### src/rtl/lsu_bus_bridge.sv
// Load/store bridge between the core datapath and a 32-bit valid/ready data bus.
// One transaction at a time: request, optional read response, then a single DONE or ERR cycle.
module lsu_bus_bridge #(
  parameter int unsigned TIMEOUT_CYCLES = 255
) (
  input  logic        clk,
  input  logic        reset,
  input  logic        MemRead,
  input  logic        MemWrite,
  input  logic [2:0]  Funct3,
  input  logic [31:0] ALUResult,
  input  logic [31:0] WriteData,
  output logic [31:0] ReadData,
  output logic        Stall,
  output logic        MisalignErr,
  output logic        TimeoutErr,
  output logic        bus_valid,
  input  logic        bus_ready,
  output logic        bus_we,
  output logic [31:0] bus_addr,
  output logic [3:0]  bus_wstrb,
  output logic [31:0] bus_wdata,
  input  logic        bus_rvalid,
  input  logic [31:0] bus_rdata
);

  typedef enum logic [2:0] {
    S_IDLE   = 3'd0,
    S_REQ    = 3'd1,
    S_WAIT_R = 3'd2,
    S_DONE   = 3'd3,
    S_ERR    = 3'd4
  } state_e;

  localparam logic [15:0] TMO_LAST = 16'(TIMEOUT_CYCLES - 1);

  state_e      state_q, state_d;
  logic [15:0] cnt_q, cnt_d;
  logic [31:0] addr_q, addr_d;
  logic        we_q, we_d;
  logic [3:0]  wstrb_q, wstrb_d;
  logic [31:0] wdata_q, wdata_d;
  logic [2:0]  f3_q, f3_d;
  logic [1:0]  off_q, off_d;
  logic [31:0] rdata_q, rdata_d;
  logic        valid_q, valid_d;
  logic        mis_q, mis_d;
  logic        tmo_q, tmo_d;
  logic        op_s;
  logic        bad_s;
  logic        last_s;

  function automatic logic [3:0] lane_strb(input logic [2:0] f3, input logic [1:0] off);
    logic [3:0] s;
    case (f3[1:0])
      2'b00:   s = 4'b0001 << off;
      2'b01:   s = 4'b0011 << off;
      2'b10:   s = 4'b1111;
      default: s = 4'b0000;
    endcase
    return s;
  endfunction

  function automatic logic [31:0] lane_data(input logic [2:0] f3, input logic [31:0] wd);
    logic [31:0] d;
    case (f3[1:0])
      2'b00:   d = {4{wd[7:0]}};
      2'b01:   d = {2{wd[15:0]}};
      2'b10:   d = wd;
      default: d = 32'h0000_0000;
    endcase
    return d;
  endfunction

  function automatic logic [31:0] load_extend(input logic [2:0] f3, input logic [1:0] off,
                                              input logic [31:0] word);
    logic [7:0]  b;
    logic [15:0] h;
    logic [31:0] r;
    case (off)
      2'd0:    b = word[7:0];
      2'd1:    b = word[15:8];
      2'd2:    b = word[23:16];
      2'd3:    b = word[31:24];
      default: b = 8'h00;
    endcase
    h = off[1] ? word[31:16] : word[15:0];
    case (f3)
      3'b000:  r = {{24{b[7]}}, b};
      3'b100:  r = {24'h00_0000, b};
      3'b001:  r = {{16{h[15]}}, h};
      3'b101:  r = {16'h0000, h};
      3'b010:  r = word;
      default: r = 32'h0000_0000;
    endcase
    return r;
  endfunction

  // Illegal width code or an address not aligned to the access size.
  function automatic logic op_bad(input logic is_wr, input logic [2:0] f3, input logic [1:0] off);
    logic legal;
    logic mis;
    if (is_wr) begin
      case (f3)
        3'b000, 3'b001, 3'b010: legal = 1'b1;
        default:                legal = 1'b0;
      endcase
    end else begin
      case (f3)
        3'b000, 3'b001, 3'b010, 3'b100, 3'b101: legal = 1'b1;
        default:                                legal = 1'b0;
      endcase
    end
    mis = ((f3[1:0] == 2'b01) && off[0]) || ((f3[1:0] == 2'b10) && (off != 2'b00));
    return !legal || mis;
  endfunction

  assign op_s   = MemRead | MemWrite;
  assign bad_s  = op_bad(MemWrite, Funct3, ALUResult[1:0]);
  assign last_s = (cnt_q == TMO_LAST);

  // Next-state, request capture, read capture and error-pulse decode.
  always_comb begin
    state_d = state_q;
    cnt_d   = cnt_q;
    addr_d  = addr_q;
    we_d    = we_q;
    wstrb_d = wstrb_q;
    wdata_d = wdata_q;
    f3_d    = f3_q;
    off_d   = off_q;
    rdata_d = rdata_q;
    mis_d   = 1'b0;
    tmo_d   = 1'b0;
    case (state_q)
      S_IDLE: begin
        cnt_d = 16'd0;
        if (!op_s) begin
          state_d = S_IDLE;
        end else if (bad_s) begin
          state_d = S_ERR;
          mis_d   = 1'b1;
        end else begin
          state_d = S_REQ;
          addr_d  = {ALUResult[31:2], 2'b00};
          we_d    = MemWrite;
          f3_d    = Funct3;
          off_d   = ALUResult[1:0];
          wstrb_d = MemWrite ? lane_strb(Funct3, ALUResult[1:0]) : 4'b0000;
          wdata_d = MemWrite ? lane_data(Funct3, WriteData) : 32'h0000_0000;
        end
      end
      // A handshake or response in the final budgeted cycle still completes normally.
      S_REQ: begin
        cnt_d = cnt_q + 16'd1;
        if (bus_ready) begin
          state_d = we_q ? S_DONE : S_WAIT_R;
        end else if (last_s) begin
          state_d = S_ERR;
          tmo_d   = 1'b1;
        end else begin
          state_d = S_REQ;
        end
      end
      S_WAIT_R: begin
        cnt_d = cnt_q + 16'd1;
        if (bus_rvalid) begin
          state_d = S_DONE;
          rdata_d = load_extend(f3_q, off_q, bus_rdata);
        end else if (last_s) begin
          state_d = S_ERR;
          tmo_d   = 1'b1;
        end else begin
          state_d = S_WAIT_R;
        end
      end
      S_DONE:  state_d = S_IDLE;
      S_ERR:   state_d = S_IDLE;
      default: state_d = S_IDLE;
    endcase
    valid_d = (state_d == S_REQ);
  end

  // State and output registers with synchronous active-low reset.
  always_ff @(posedge clk) begin
    if (!reset) begin
      state_q <= S_IDLE;
      cnt_q   <= 16'd0;
      addr_q  <= 32'h0000_0000;
      we_q    <= 1'b0;
      wstrb_q <= 4'b0000;
      wdata_q <= 32'h0000_0000;
      f3_q    <= 3'b000;
      off_q   <= 2'b00;
      rdata_q <= 32'h0000_0000;
      valid_q <= 1'b0;
      mis_q   <= 1'b0;
      tmo_q   <= 1'b0;
    end else begin
      state_q <= state_d;
      cnt_q   <= cnt_d;
      addr_q  <= addr_d;
      we_q    <= we_d;
      wstrb_q <= wstrb_d;
      wdata_q <= wdata_d;
      f3_q    <= f3_d;
      off_q   <= off_d;
      rdata_q <= rdata_d;
      valid_q <= valid_d;
      mis_q   <= mis_d;
      tmo_q   <= tmo_d;
    end
  end

  assign Stall       = op_s & ((state_q == S_IDLE) | (state_q == S_REQ) | (state_q == S_WAIT_R));
  assign ReadData    = rdata_q;
  assign MisalignErr = mis_q;
  assign TimeoutErr  = tmo_q;
  assign bus_valid   = valid_q;
  assign bus_we      = we_q;
  assign bus_addr    = addr_q;
  assign bus_wstrb   = wstrb_q;
  assign bus_wdata   = wdata_q;

endmodule

### config.mk
export PLATFORM = ihp-sg13g2
export DESIGN_NAME = lsu_bus_bridge
export DESIGN_NICKNAME = d
export VERILOG_FILES = /design/src/rtl/lsu_bus_bridge.sv
export SDC_FILE = /design/constraint.sdc
export NUM_CORES = 1
export LEC_CHECK = 0
export ABC_AREA = 0
export ABC_CLOCK_PERIOD_IN_PS = 1490
export BUFFER_PORTS_ARGS = -buffer_cell sg13g2_buf_2
export CORE_MARGIN = 20
export CORE_UTILIZATION = 45
export CTS_CLUSTER_SIZE = 4
export DETAILED_ROUTE_END_ITERATION = 10
export MAX_ROUTING_LAYER = Metal4
export PLACE_DENSITY = 0.72
export SLEW_MARGIN = 25
export SYNTH_ARGS = -nofsm -noshare
export SYNTH_HDL_FRONTEND = slang
export SYNTH_SLANG_ARGS = --single-unit
### constraint.sdc
create_clock -name clk -period 1.49 [get_ports clk]
set_clock_uncertainty 0.05 [all_clocks]
set_input_delay 0.0745 -clock clk [delete_from_list [all_inputs] [get_ports clk]]
set_output_delay 0.0745 -clock clk [all_outputs]
set_load 0.01 [all_outputs]
==> flow_summary.json, run 1 <==
{
  "grt-ovfl-total": 0,
  "hold_ws_ps": 61.5,
  "synth_area_per_cell_sq_um": 16.6,
  "netlist_area_sq_um": 11500,
  "final.setup.tns_ps": 0,
  "nets": 1295,
  "antenna_found_initial": 0,
  "crit_cells": 8,
  "maxCapViolations": 0,
  "worst_ir_drop_vdd_mv": 11.5,
  "synthTopCellsByArea": "dfrbpq_1 54%, a21oi_1 8.2%, nand2_1 7.8%",
  "cts.clk_slew.worst_paths_ps": 30,
  "fmax_mhz": 743,
  "nFillCells": 1113,
  "worstPathArrival_ps": 1530,
  "synth.distinct_cells": 36,
  "rsz0062_at_grt": "false",
  "grt.total_usage_pct": 14.7,
  "worst_slack_ps": 144,
  "core_sq_um": 24700,
  "synthFlopType": "dfrbpq_1",
  "cp_top_family": "simple AND/OR/NAND/NOR gates",
  "slew_violations": 0,
  "vias": 6483,
  "required_ps": 1680,
  "drt_pass1_iterations": 4,
  "root_buffer": "buf_8",
  "dp_hpwl_um": 22800,
  "min_period_ps": 1350,
  "grt_pass1_vias": 6701,
  "row_count": 41,
  "syn_to_final_growth_pct": 52.8,
  "synth_largest_area_cell": "dfrbpq_1",
  "cts_tree": "built",
  "grt_pass1_wl_um": 47900,
  "cp_slowest_cell": "dfrbpq_1",
  "fin_crit_sh_pct": 90.3,
  "netlist.area_leader.share_pct": 53.9,
  "drv_fanout": 1,
  "numCtsBuffers": 49,
  "failed_checks": "fanout limit",
  "crit_path_start_kind": "register",
  "seq_area_frac_synth_pct": 53.9,
  "rrSetupSlack_ps": 140,
  "cp_max_fo": 8,
  "drt_iter0_markers": 308,
  "clock_sinks": 126,
  "r2r-end": "bus_addr[3]",
  "path_cells": "nor3_1 -> nor2b_2 -> and2_1 -> buf_8 -> buf_2 -> buf_2 -> nand2_1 -> a21oi_1",
  "hold_viol_final": 0,
  "synthCells": 688,
  "port_buffers": 207,
  "start_util_pct": 46.4,
  "synth_seq_cells": 126,
  "hold_class": "in -> reg",
  "status": "finished, violations left",
  "tightest_slew_ps": 322,
  "gp_congestion": 0.736,
  "power_mw": 10.4,
  "setup_violations": 0,
  "antenna_left": 0,
  "worst_path_most_repeated_cell": "buf_2",
  "dieArea_sq_um": 39800,
  "worstHoldStart": "bus_rvalid",
  "remaining_drc_errors": 0,
  "critical_path.endpoint_type": "register",
  "drt_wl_total_um": 31900,
  "wl_per_cell_um": 26.8,
  "clockBufferDepth": 3,
  "die_x_um": 200,
  "tap_cells": 0,
  "p_leak_nw": 597,
  "diodes": 0,
  "drive_gt1_share_pct": 23.5,
  "pre_cts_ws_ps": 105,
  "dieHeight_um": 200,
  "clkLatencyLatePin_ps": 360,
  "grt_max_degree": 17,
  "ys_warn_count": 1,
  "via_per_inst": 5.45,
  "cts_post_setup_buffers_inserted": 0,
  "rr_worst_depth": 8,
  "slowest_delay_ps": 220,
  "max_slew_margin_pct": 87.2,
  "powerDensity_nw_per_um2": 593,
  "holdPathStages": 5,
  "htree_levels": 5,
  "hold_end": "state_q[1]",
  "r2r_start": "state_q[0]",
  "path_buf_inv": 3,
  "crit_type": "reg -> reg",
  "boundaryPins": 210
}
-- sequential cells by signal, summed over array words and instances, names as in the netlist --
name and cells:
bus_valid 1, off_q 2, f3_q 3, TimeoutErr 1, bus_we 1, bus_addr 30, state_q 3, cnt_q 16
MisalignErr 1, ReadData 32, bus_wstrb 4, bus_wdata 32
-- layout make-up --
cell class,count,area [sq um],share of cell area [%]
multi-input combinational,477,4600,26.3
tie,128,929,5.31
timing repair buffer,384,4160,23.7
inverter,24,131,0.746
clock inverter,2,10.9,0.0622
sequential,126,6170,35.3
clock buffer,49,1500,8.59
-- routing by layer --
metal | global-route usage, % | vias up | wire [um]
Metal3 | 15.8 | 190 | 13500
Metal2 | 28.1 | 2935 | 17400
Metal1 | - | 3358 | -
Metal4 | 0 | 0 | 998
Metal5 | - | - | 0
-- power by group --
group          internal (mW)  switching, mW
clock                   3.18           1.28
sequential              4.81         0.0663
combinational          0.517          0.525
total                   8.51           1.87
-- cells in the mapped netlist (15+ instances only) --
cell type	number
a21oi_1	104
a221oi_1	15
nor2_1	43
o21ai_1	25
and2_1	23
nand2b_1	15
nand2_1	123
buf_2	18
inv_1	24
dfrbpq_1	126
buf_1	35
nand3_1	18
a22oi_1	26
nor3_1	22
-- cells by family after synthesis --
| logic type | synth area share [%] |
|---|---|
| DFF | 53.9 |
| and+or+nand+nor | 20.1 |
| AOI/OAI and AO/OA | 15.3 |
| muxes | 2.82 |
| buffers and inverters | 5.86 |
| other | 0.127 |
| xor gates and xnor gates | 1.90 |
-- through the flow --
| stage | cell area (sq um) | util [%] | instances |
|---|---|---|---|
| after floorplan | 12400 | - | 814 |
| after global placement | 14300 | 57.9 | 1036 |
| after detailed placement | 14300 | 57.9 | 1036 |
| after CTS | 17500 | 70.8 | 1190 |
| after global routing | 17500 | 70.9 | 1190 |
| final | 17500 | 70.9 | 1190 |
-- placed cells by master (no fill, tap or decap), types with 15 or more instances in the layout --
master,n
a22oi_1,26
and2_1,23
a21oi_1,104
nand3_1,18
tiehi,126
nor3_1,22
buf_16,16
dfrbpq_1,126
inv_1,26
nand2_1,123
buf_1,55
nand2b_1,15
nor2_1,43
a221oi_1,15
dlygate4sd3_1,103
buf_2,223
o21ai_1,25
buf_8,34
-- worst min-delay path, stage by stage --
cell and delay [ps]:
buf_2 70, nand3b_1 70, o21ai_1 50, a22oi_1 120
nor2_1 50
-- worst max-delay path by stage --
stage | endpoint | slack, ps | from
after floorplan | cnt_q[15] | 260 | state_q[0]
after global placement | bus_addr[18] | 150 | state_q[0]
after detailed placement | bus_addr[17] | 110 | state_q[0]
after CTS | bus_addr[17] | 80 | state_q[0]
after global routing | bus_addr[19] | 8 | state_q[0]
final | bus_addr[3] | 140 | state_q[0]
-- what timing repair did --
item,4_1_cts,5_1_grt
setup endpoints to repair,0,29
endpoints found under the hold margin,107,0
resized for setup,0,5
hold buffers,103,0
(Power assumes the default switching activity.)
==> run 2: changes to the inputs <==
CORE_UTILIZATION = 53   (was 45)
PLACE_DENSITY = 0.83   (was 0.72)
RECOVER_POWER = 50   (was not set)
==> run 2 against run 1 <==
Non-clock buffer count shrank 1. The flow still finishes with violations (fanout limit). Die area shrank 12%. Final area shrank 0.93%. Global-route usage grew 3.7 points. Routed wire length grew 9.5%. Critical path depth shrank 2. Sequential power is essentially flat. Via count grew 7.5%.
==> flow_summary.json, run 2 (synthesis gave the netlist of run 1 again) <==
{
  "status": "finished, violations left",
  "failed_checks": "fanout limit",
  "slew_violations": 0,
  "via_per_inst": 5.86,
  "grt_pass1_vias": 6869,
  "crit_path_start_kind": "register",
  "worst_slack_ps": 98.7,
  "numCtsBuffers": 49,
  "worst_path_most_repeated_cell": "buf_1",
  "worstPathArrival_ps": 1530,
  "drv_fanout": 1,
  "gp_congestion": 0.748,
  "dieHeight_um": 187,
  "wl_per_cell_um": 29.4,
  "antenna_left": 0,
  "cp_max_fo": 8,
  "vias": 6972,
  "clockBufferDepth": 3,
  "final.setup.tns_ps": 0,
  "fin_crit_sh_pct": 93.4,
  "tightest_slew_ps": 365,
  "root_buffer": "buf_8",
  "nets": 1294,
  "slowest_delay_ps": 230,
  "dp.cells": 1034,
  "tap_cells": 0,
  "min_period_ps": 1390,
  "diodes": 0,
  "die_x_um": 187,
  "clkLatencyLatePin_ps": 360,
  "cts_tree": "built",
  "grt-ovfl-total": 0,
  "crit_type": "reg -> reg",
  "hold_viol_final": 0,
  "hold_class": "in -> reg",
  "final_common_cell": "buf_1",
  "power_mw": 10.4,
  "final_cell_mix": "165 x buf_1, 126 x dfrbpq_1, 126 x tiehi",
  "worst_ir_drop_vdd_mv": 10.4,
  "maxCapViolations": 0,
  "path_buf_inv": 3,
  "dieArea_sq_um": 35000,
  "cp_slowest_cell": "a221oi_1",
  "grt_max_degree": 17,
  "use_metal4_pct": 2.16,
  "gr-usage-metal3_pct": 17.7,
  "grt_busiest_layer": "Metal2",
  "grt_pass1_wl_um": 51500,
  "htree_levels": 5,
  "powerDensity_nw_per_um2": 601,
  "grt.total_usage_pct": 18.4,
  "port_buffers": 207,
  "drt_iter0_markers": 546,
  "rsz0062_at_grt": "false",
  "pre_cts_ws_ps": 106,
  "core_sq_um": 21000,
  "cp_top_family": "buffers and inverters",
  "row_count": 38,
  "drt_wl_total_um": 34900,
  "syn_to_final_growth_pct": 51.4,
  "fmax_mhz": 719,
  "p_leak_nw": 383,
  "required_ps": 1630,
  "critical_path.endpoint_type": "register",
  "remaining_drc_errors": 0,
  "setup_violations": 0,
  "path_cells": "inv_1 -> nor3_2 -> buf_1 -> buf_1 -> nand2_1 -> a221oi_1",
  "drive_gt1_share_pct": 14.5,
  "boundaryPins": 210,
  "max_slew_margin_pct": 85.4,
  "dp_hpwl_um": 22400,
  "clock_sinks": 126,
  "metal2_usage_pct": 35.7,
  "drt_pass1_iterations": 5,
  "antenna_found_initial": 0,
  "cts.clk_slew.worst_paths_ps": 20,
  "start_util_pct": 54.5,
  "stdcell_count": 1189
}
## run 2: report_power, final
part / switching (mW) / internal (mW)
sequential: 0.0712 / 4.81
combinational: 0.558 / 0.497
clock: 1.30 / 3.18
total: 1.93 / 8.49
## run 2: through the flow
step                      cell area (sq um)  utilization [%]  hold slack [ps]
after floorplan                       12400                -              130
after global routing                  17300             82.5             17.2
final                                 17300             82.5             12.5
after global placement                14300             68.2              194
after detailed placement              14300             68.2              198
after CTS                             17500             83.2             2.67
## run 2: per-layer routing
layer	up-vias	wire (um)
Metal3	388	13600
Metal1	3344	-
Metal2	3240	18300
Metal4	0	3070
Metal5	-	0
## run 2: layout make-up
class	count	area, sq um
sequential	126	6170
fill	771	3690
clock inverter	2	10.9
timing repair buffer	383	3990
clock buffer	49	1500
inverter	24	131
tie	128	929
multi-input combinational	477	4600
## run 2: path summary, 6_finish.rpt
kind	start	endpoint	slack (ps)	cells after the start
setup / recovery	f3_q[1]	ReadData[29]	100	6
hold / removal	WriteData[23]	bus_wdata[23]	10	4
hold reg to reg	bus_wstrb[3]	bus_wstrb[3]	240	2
setup reg to reg	f3_q[1]	ReadData[29]	100	6
## run 2: worst register-to-register path, stage delays in order, from the launching register on
cell	delay, ps
dfrbpq_1	190
inv_1	70
nor3_2	130
buf_1	200
buf_1	220
nand2_1	130
a221oi_1	230
## run 2: timing repair
item / in CTS / in global routing
hold endpoints to repair: 106 / 0
setup buffers: 0 / 3
hold buffers: 101 / 0
resized for setup: 0 / 5
endpoints found under the setup margin: 0 / 35
==> run 3: changes to the inputs <==
BUFFER_PORTS_ARGS = not set   (was -buffer_cell sg13g2_buf_2)
CORE_UTILIZATION = 54   (was 53)
DONT_BUFFER_PORTS = 1   (was not set)
PLACE_DENSITY = 0.72   (was 0.83)
RECOVER_POWER = not set   (was 50)
==> run 3 against run 2 <==
The run still ends with fanout limit unresolved. Final area decreased by 7.9%. Cell count is 16% lower. Sequential share of layout area increased by 3.1 points. Global-route usage decreased by 0.91 points. Combinational power decreased by 19%. Fmax fell by 0.14%. Sequential power is 1% higher. Highest routed layer unchanged.
==> flow_summary.json, run 3 (synthesis gave the netlist of run 1 again) <==
{
  "start_util_pct": 56.3,
  "required_ps": 1660,
  "nFillCells": 726,
  "dp_hpwl_um": 21200,
  "clockBufferDepth": 3,
  "drt_iter0_markers": 458,
  "powerDensity_nw_per_um2": 642,
  "hold_viol_final": 0,
  "failed_checks": "fanout limit",
  "use_metal4_pct": 0.828,
  "swShare_pct": 17.9,
  "final_cell_mix": "126 x dfrbpq_1, 126 x tiehi, 123 x nand2_1",
  "grt_busiest_layer": "Metal2",
  "grt_pass1_wl_um": 48400,
  "tap_cells": 0,
  "worst_slack_ps": 96.7,
  "final.setup.tns_ps": 0,
  "numCtsBuffers": 49,
  "critical_path.endpoint_type": "register",
  "root_buffer": "buf_8",
  "cp_slowest_cell": "dlygate4sd3_1",
  "path_cells": "dlygate4sd3_1 -> buf_1 -> nor4_1 -> a21o_2 -> and2_2 -> buf_8 -> buf_2 -> nand3_1 -> a21oi_1",
  "power.internal_mw": 8.41,
  "vias": 6227,
  "core_sq_um": 20300,
  "wl_per_cell_um": 32.3,
  "antenna_found_initial": 0,
  "power.share.clock_pct": 43.4,
  "remaining_drc_errors": 0,
  "clock_sinks": 126,
  "boundaryPins": 210,
  "power_mw": 10.2,
  "crit_path_start_kind": "input pin",
  "port_buffers": 0,
  "status": "finished, violations left",
  "hold_class": "in -> reg",
  "dp.cells": 823,
  "grt_max_degree": 22,
  "maxCapViolations": 0,
  "slew_violations": 0,
  "dieArea_sq_um": 34500,
  "antenna_left": 0,
  "gr-usage-metal3_pct": 18.5,
  "clkLatencyLatePin_ps": 360,
  "dieHeight_um": 186,
  "p_leak_nw": 421,
  "min_period_ps": 1390,
  "drv_fanout": 1,
  "gp_congestion": 0.756,
  "tightest_slew_ps": 306,
  "cts_tree": "built",
  "hold_ws_ps": 12.2,
  "htree_levels": 5,
  "via_per_inst": 6.23,
  "grt_pass1_vias": 6281,
  "grt-ovfl-total": 0,
  "fin_crit_sh_pct": 93.5,
  "cts.clk_slew.worst_paths_ps": 20,
  "rsz0062_at_grt": "false",
  "pwr-share-comb_pct": 8.4,
  "drive_gt1_share_pct": 7.31,
  "p_sw_mw": 1.83,
  "setup_violations": 0,
  "worst_ir_drop_vdd_mv": 15.1,
  "fmax_mhz": 718,
  "row_count": 37,
  "syn_to_final_growth_pct": 39.4,
  "power_frac_seq_pct": 48.2,
  "die_x_um": 186,
  "nets": 1104,
  "metal2_usage_pct": 33.0,
  "pre_cts_ws_ps": 98.2,
  "max_slew_margin_pct": 87.8,
  "worstPathArrival_ps": 1570,
  "crit_type": "in -> reg",
  "stdcell_count": 999,
  "drt_pass1_iterations": 5,
  "grt.total_usage_pct": 17.5,
  "diodes": 0,
  "drt_wl_total_um": 32300,
  "slowest_delay_ps": 420,
  "cp_max_fo": 10
}
run 3: cell types whose count changed in the layout (fill, tap and decap cells not counted), moves of 2 or more:
| cell | delta |
|---|---|
| dlygate4sd2_1 | +2 |
| buf_1 | -105 |
| dlygate4sd3_1 | +15 |
| buf_2 | -104 |
| buf_8 | +2 |
run 3: repair_timing:
action | 4_1_cts | 5_1_grt
hold buffers | 117 | 1
setup endpoints to repair | 0 | 63
hold endpoints to repair | 126 | 1
setup buffers | 0 | 1
gates resized for setup | 0 | 11
run 3: per-stage QoR:
step / util [%] / cell area [sq um]
6_report: 78.5 / 16000
5_1_grt: 78.5 / 16000
4_1_cts: 78.0 / 15900
3_5_place_dp: 61.1 / 12400
3_3_place_gp: 61.1 / 12400
2_1_floorplan: - / 12400
run 3: critical path: cells and delay by family:
kind	cells	cell delay, ps
simple gates	3	430
compound gates	2	280
buf+inv	4	780
run 3: worst paths after layout:
path,cells after the start,slack [ps],startpoint,end
worst min register to register,2,270,f3_q[1],f3_q[1]
worst min-delay path,4,10,MemWrite,bus_wdata[11]
worst max register to register,7,100,state_q[0],bus_wdata[7]
worst max-delay path,9,100,Funct3[0],bus_wdata[7]
run 3: layout make-up:
class / count / area (sq um) / area share, %
Clock buffer: 49 / 1500 / 9.42
Multi-Input combinational cell: 477 / 4610 / 28.9
Clock inverter: 2 / 10.9 / 0.0682
Tie cell: 128 / 929 / 5.82
Sequential cell: 126 / 6170 / 38.7
Timing Repair Buffer: 193 / 2610 / 16.3
Inverter: 24 / 131 / 0.818
run 3: power by group through the flow:
stage	Sequential [mW]	Combinational, mW	Clock (mW)
floorplan	4.92	0.469	0
global placement	4.97	0.545	0
detailed placement	4.98	0.562	0
CTS	4.94	0.796	4.45
global route	4.95	0.932	4.66
finish	4.94	0.861	4.45
run 3: metal layers:
metal | part of all wire, % | up-vias | wire (um)
Metal2 | 51 | 2933 | 16300
Metal3 | 43 | 327 | 13800
Metal5 | 0 | - | 0
Metal1 | - | 2967 | -
Metal4 | 6.7 | 0 | 2160
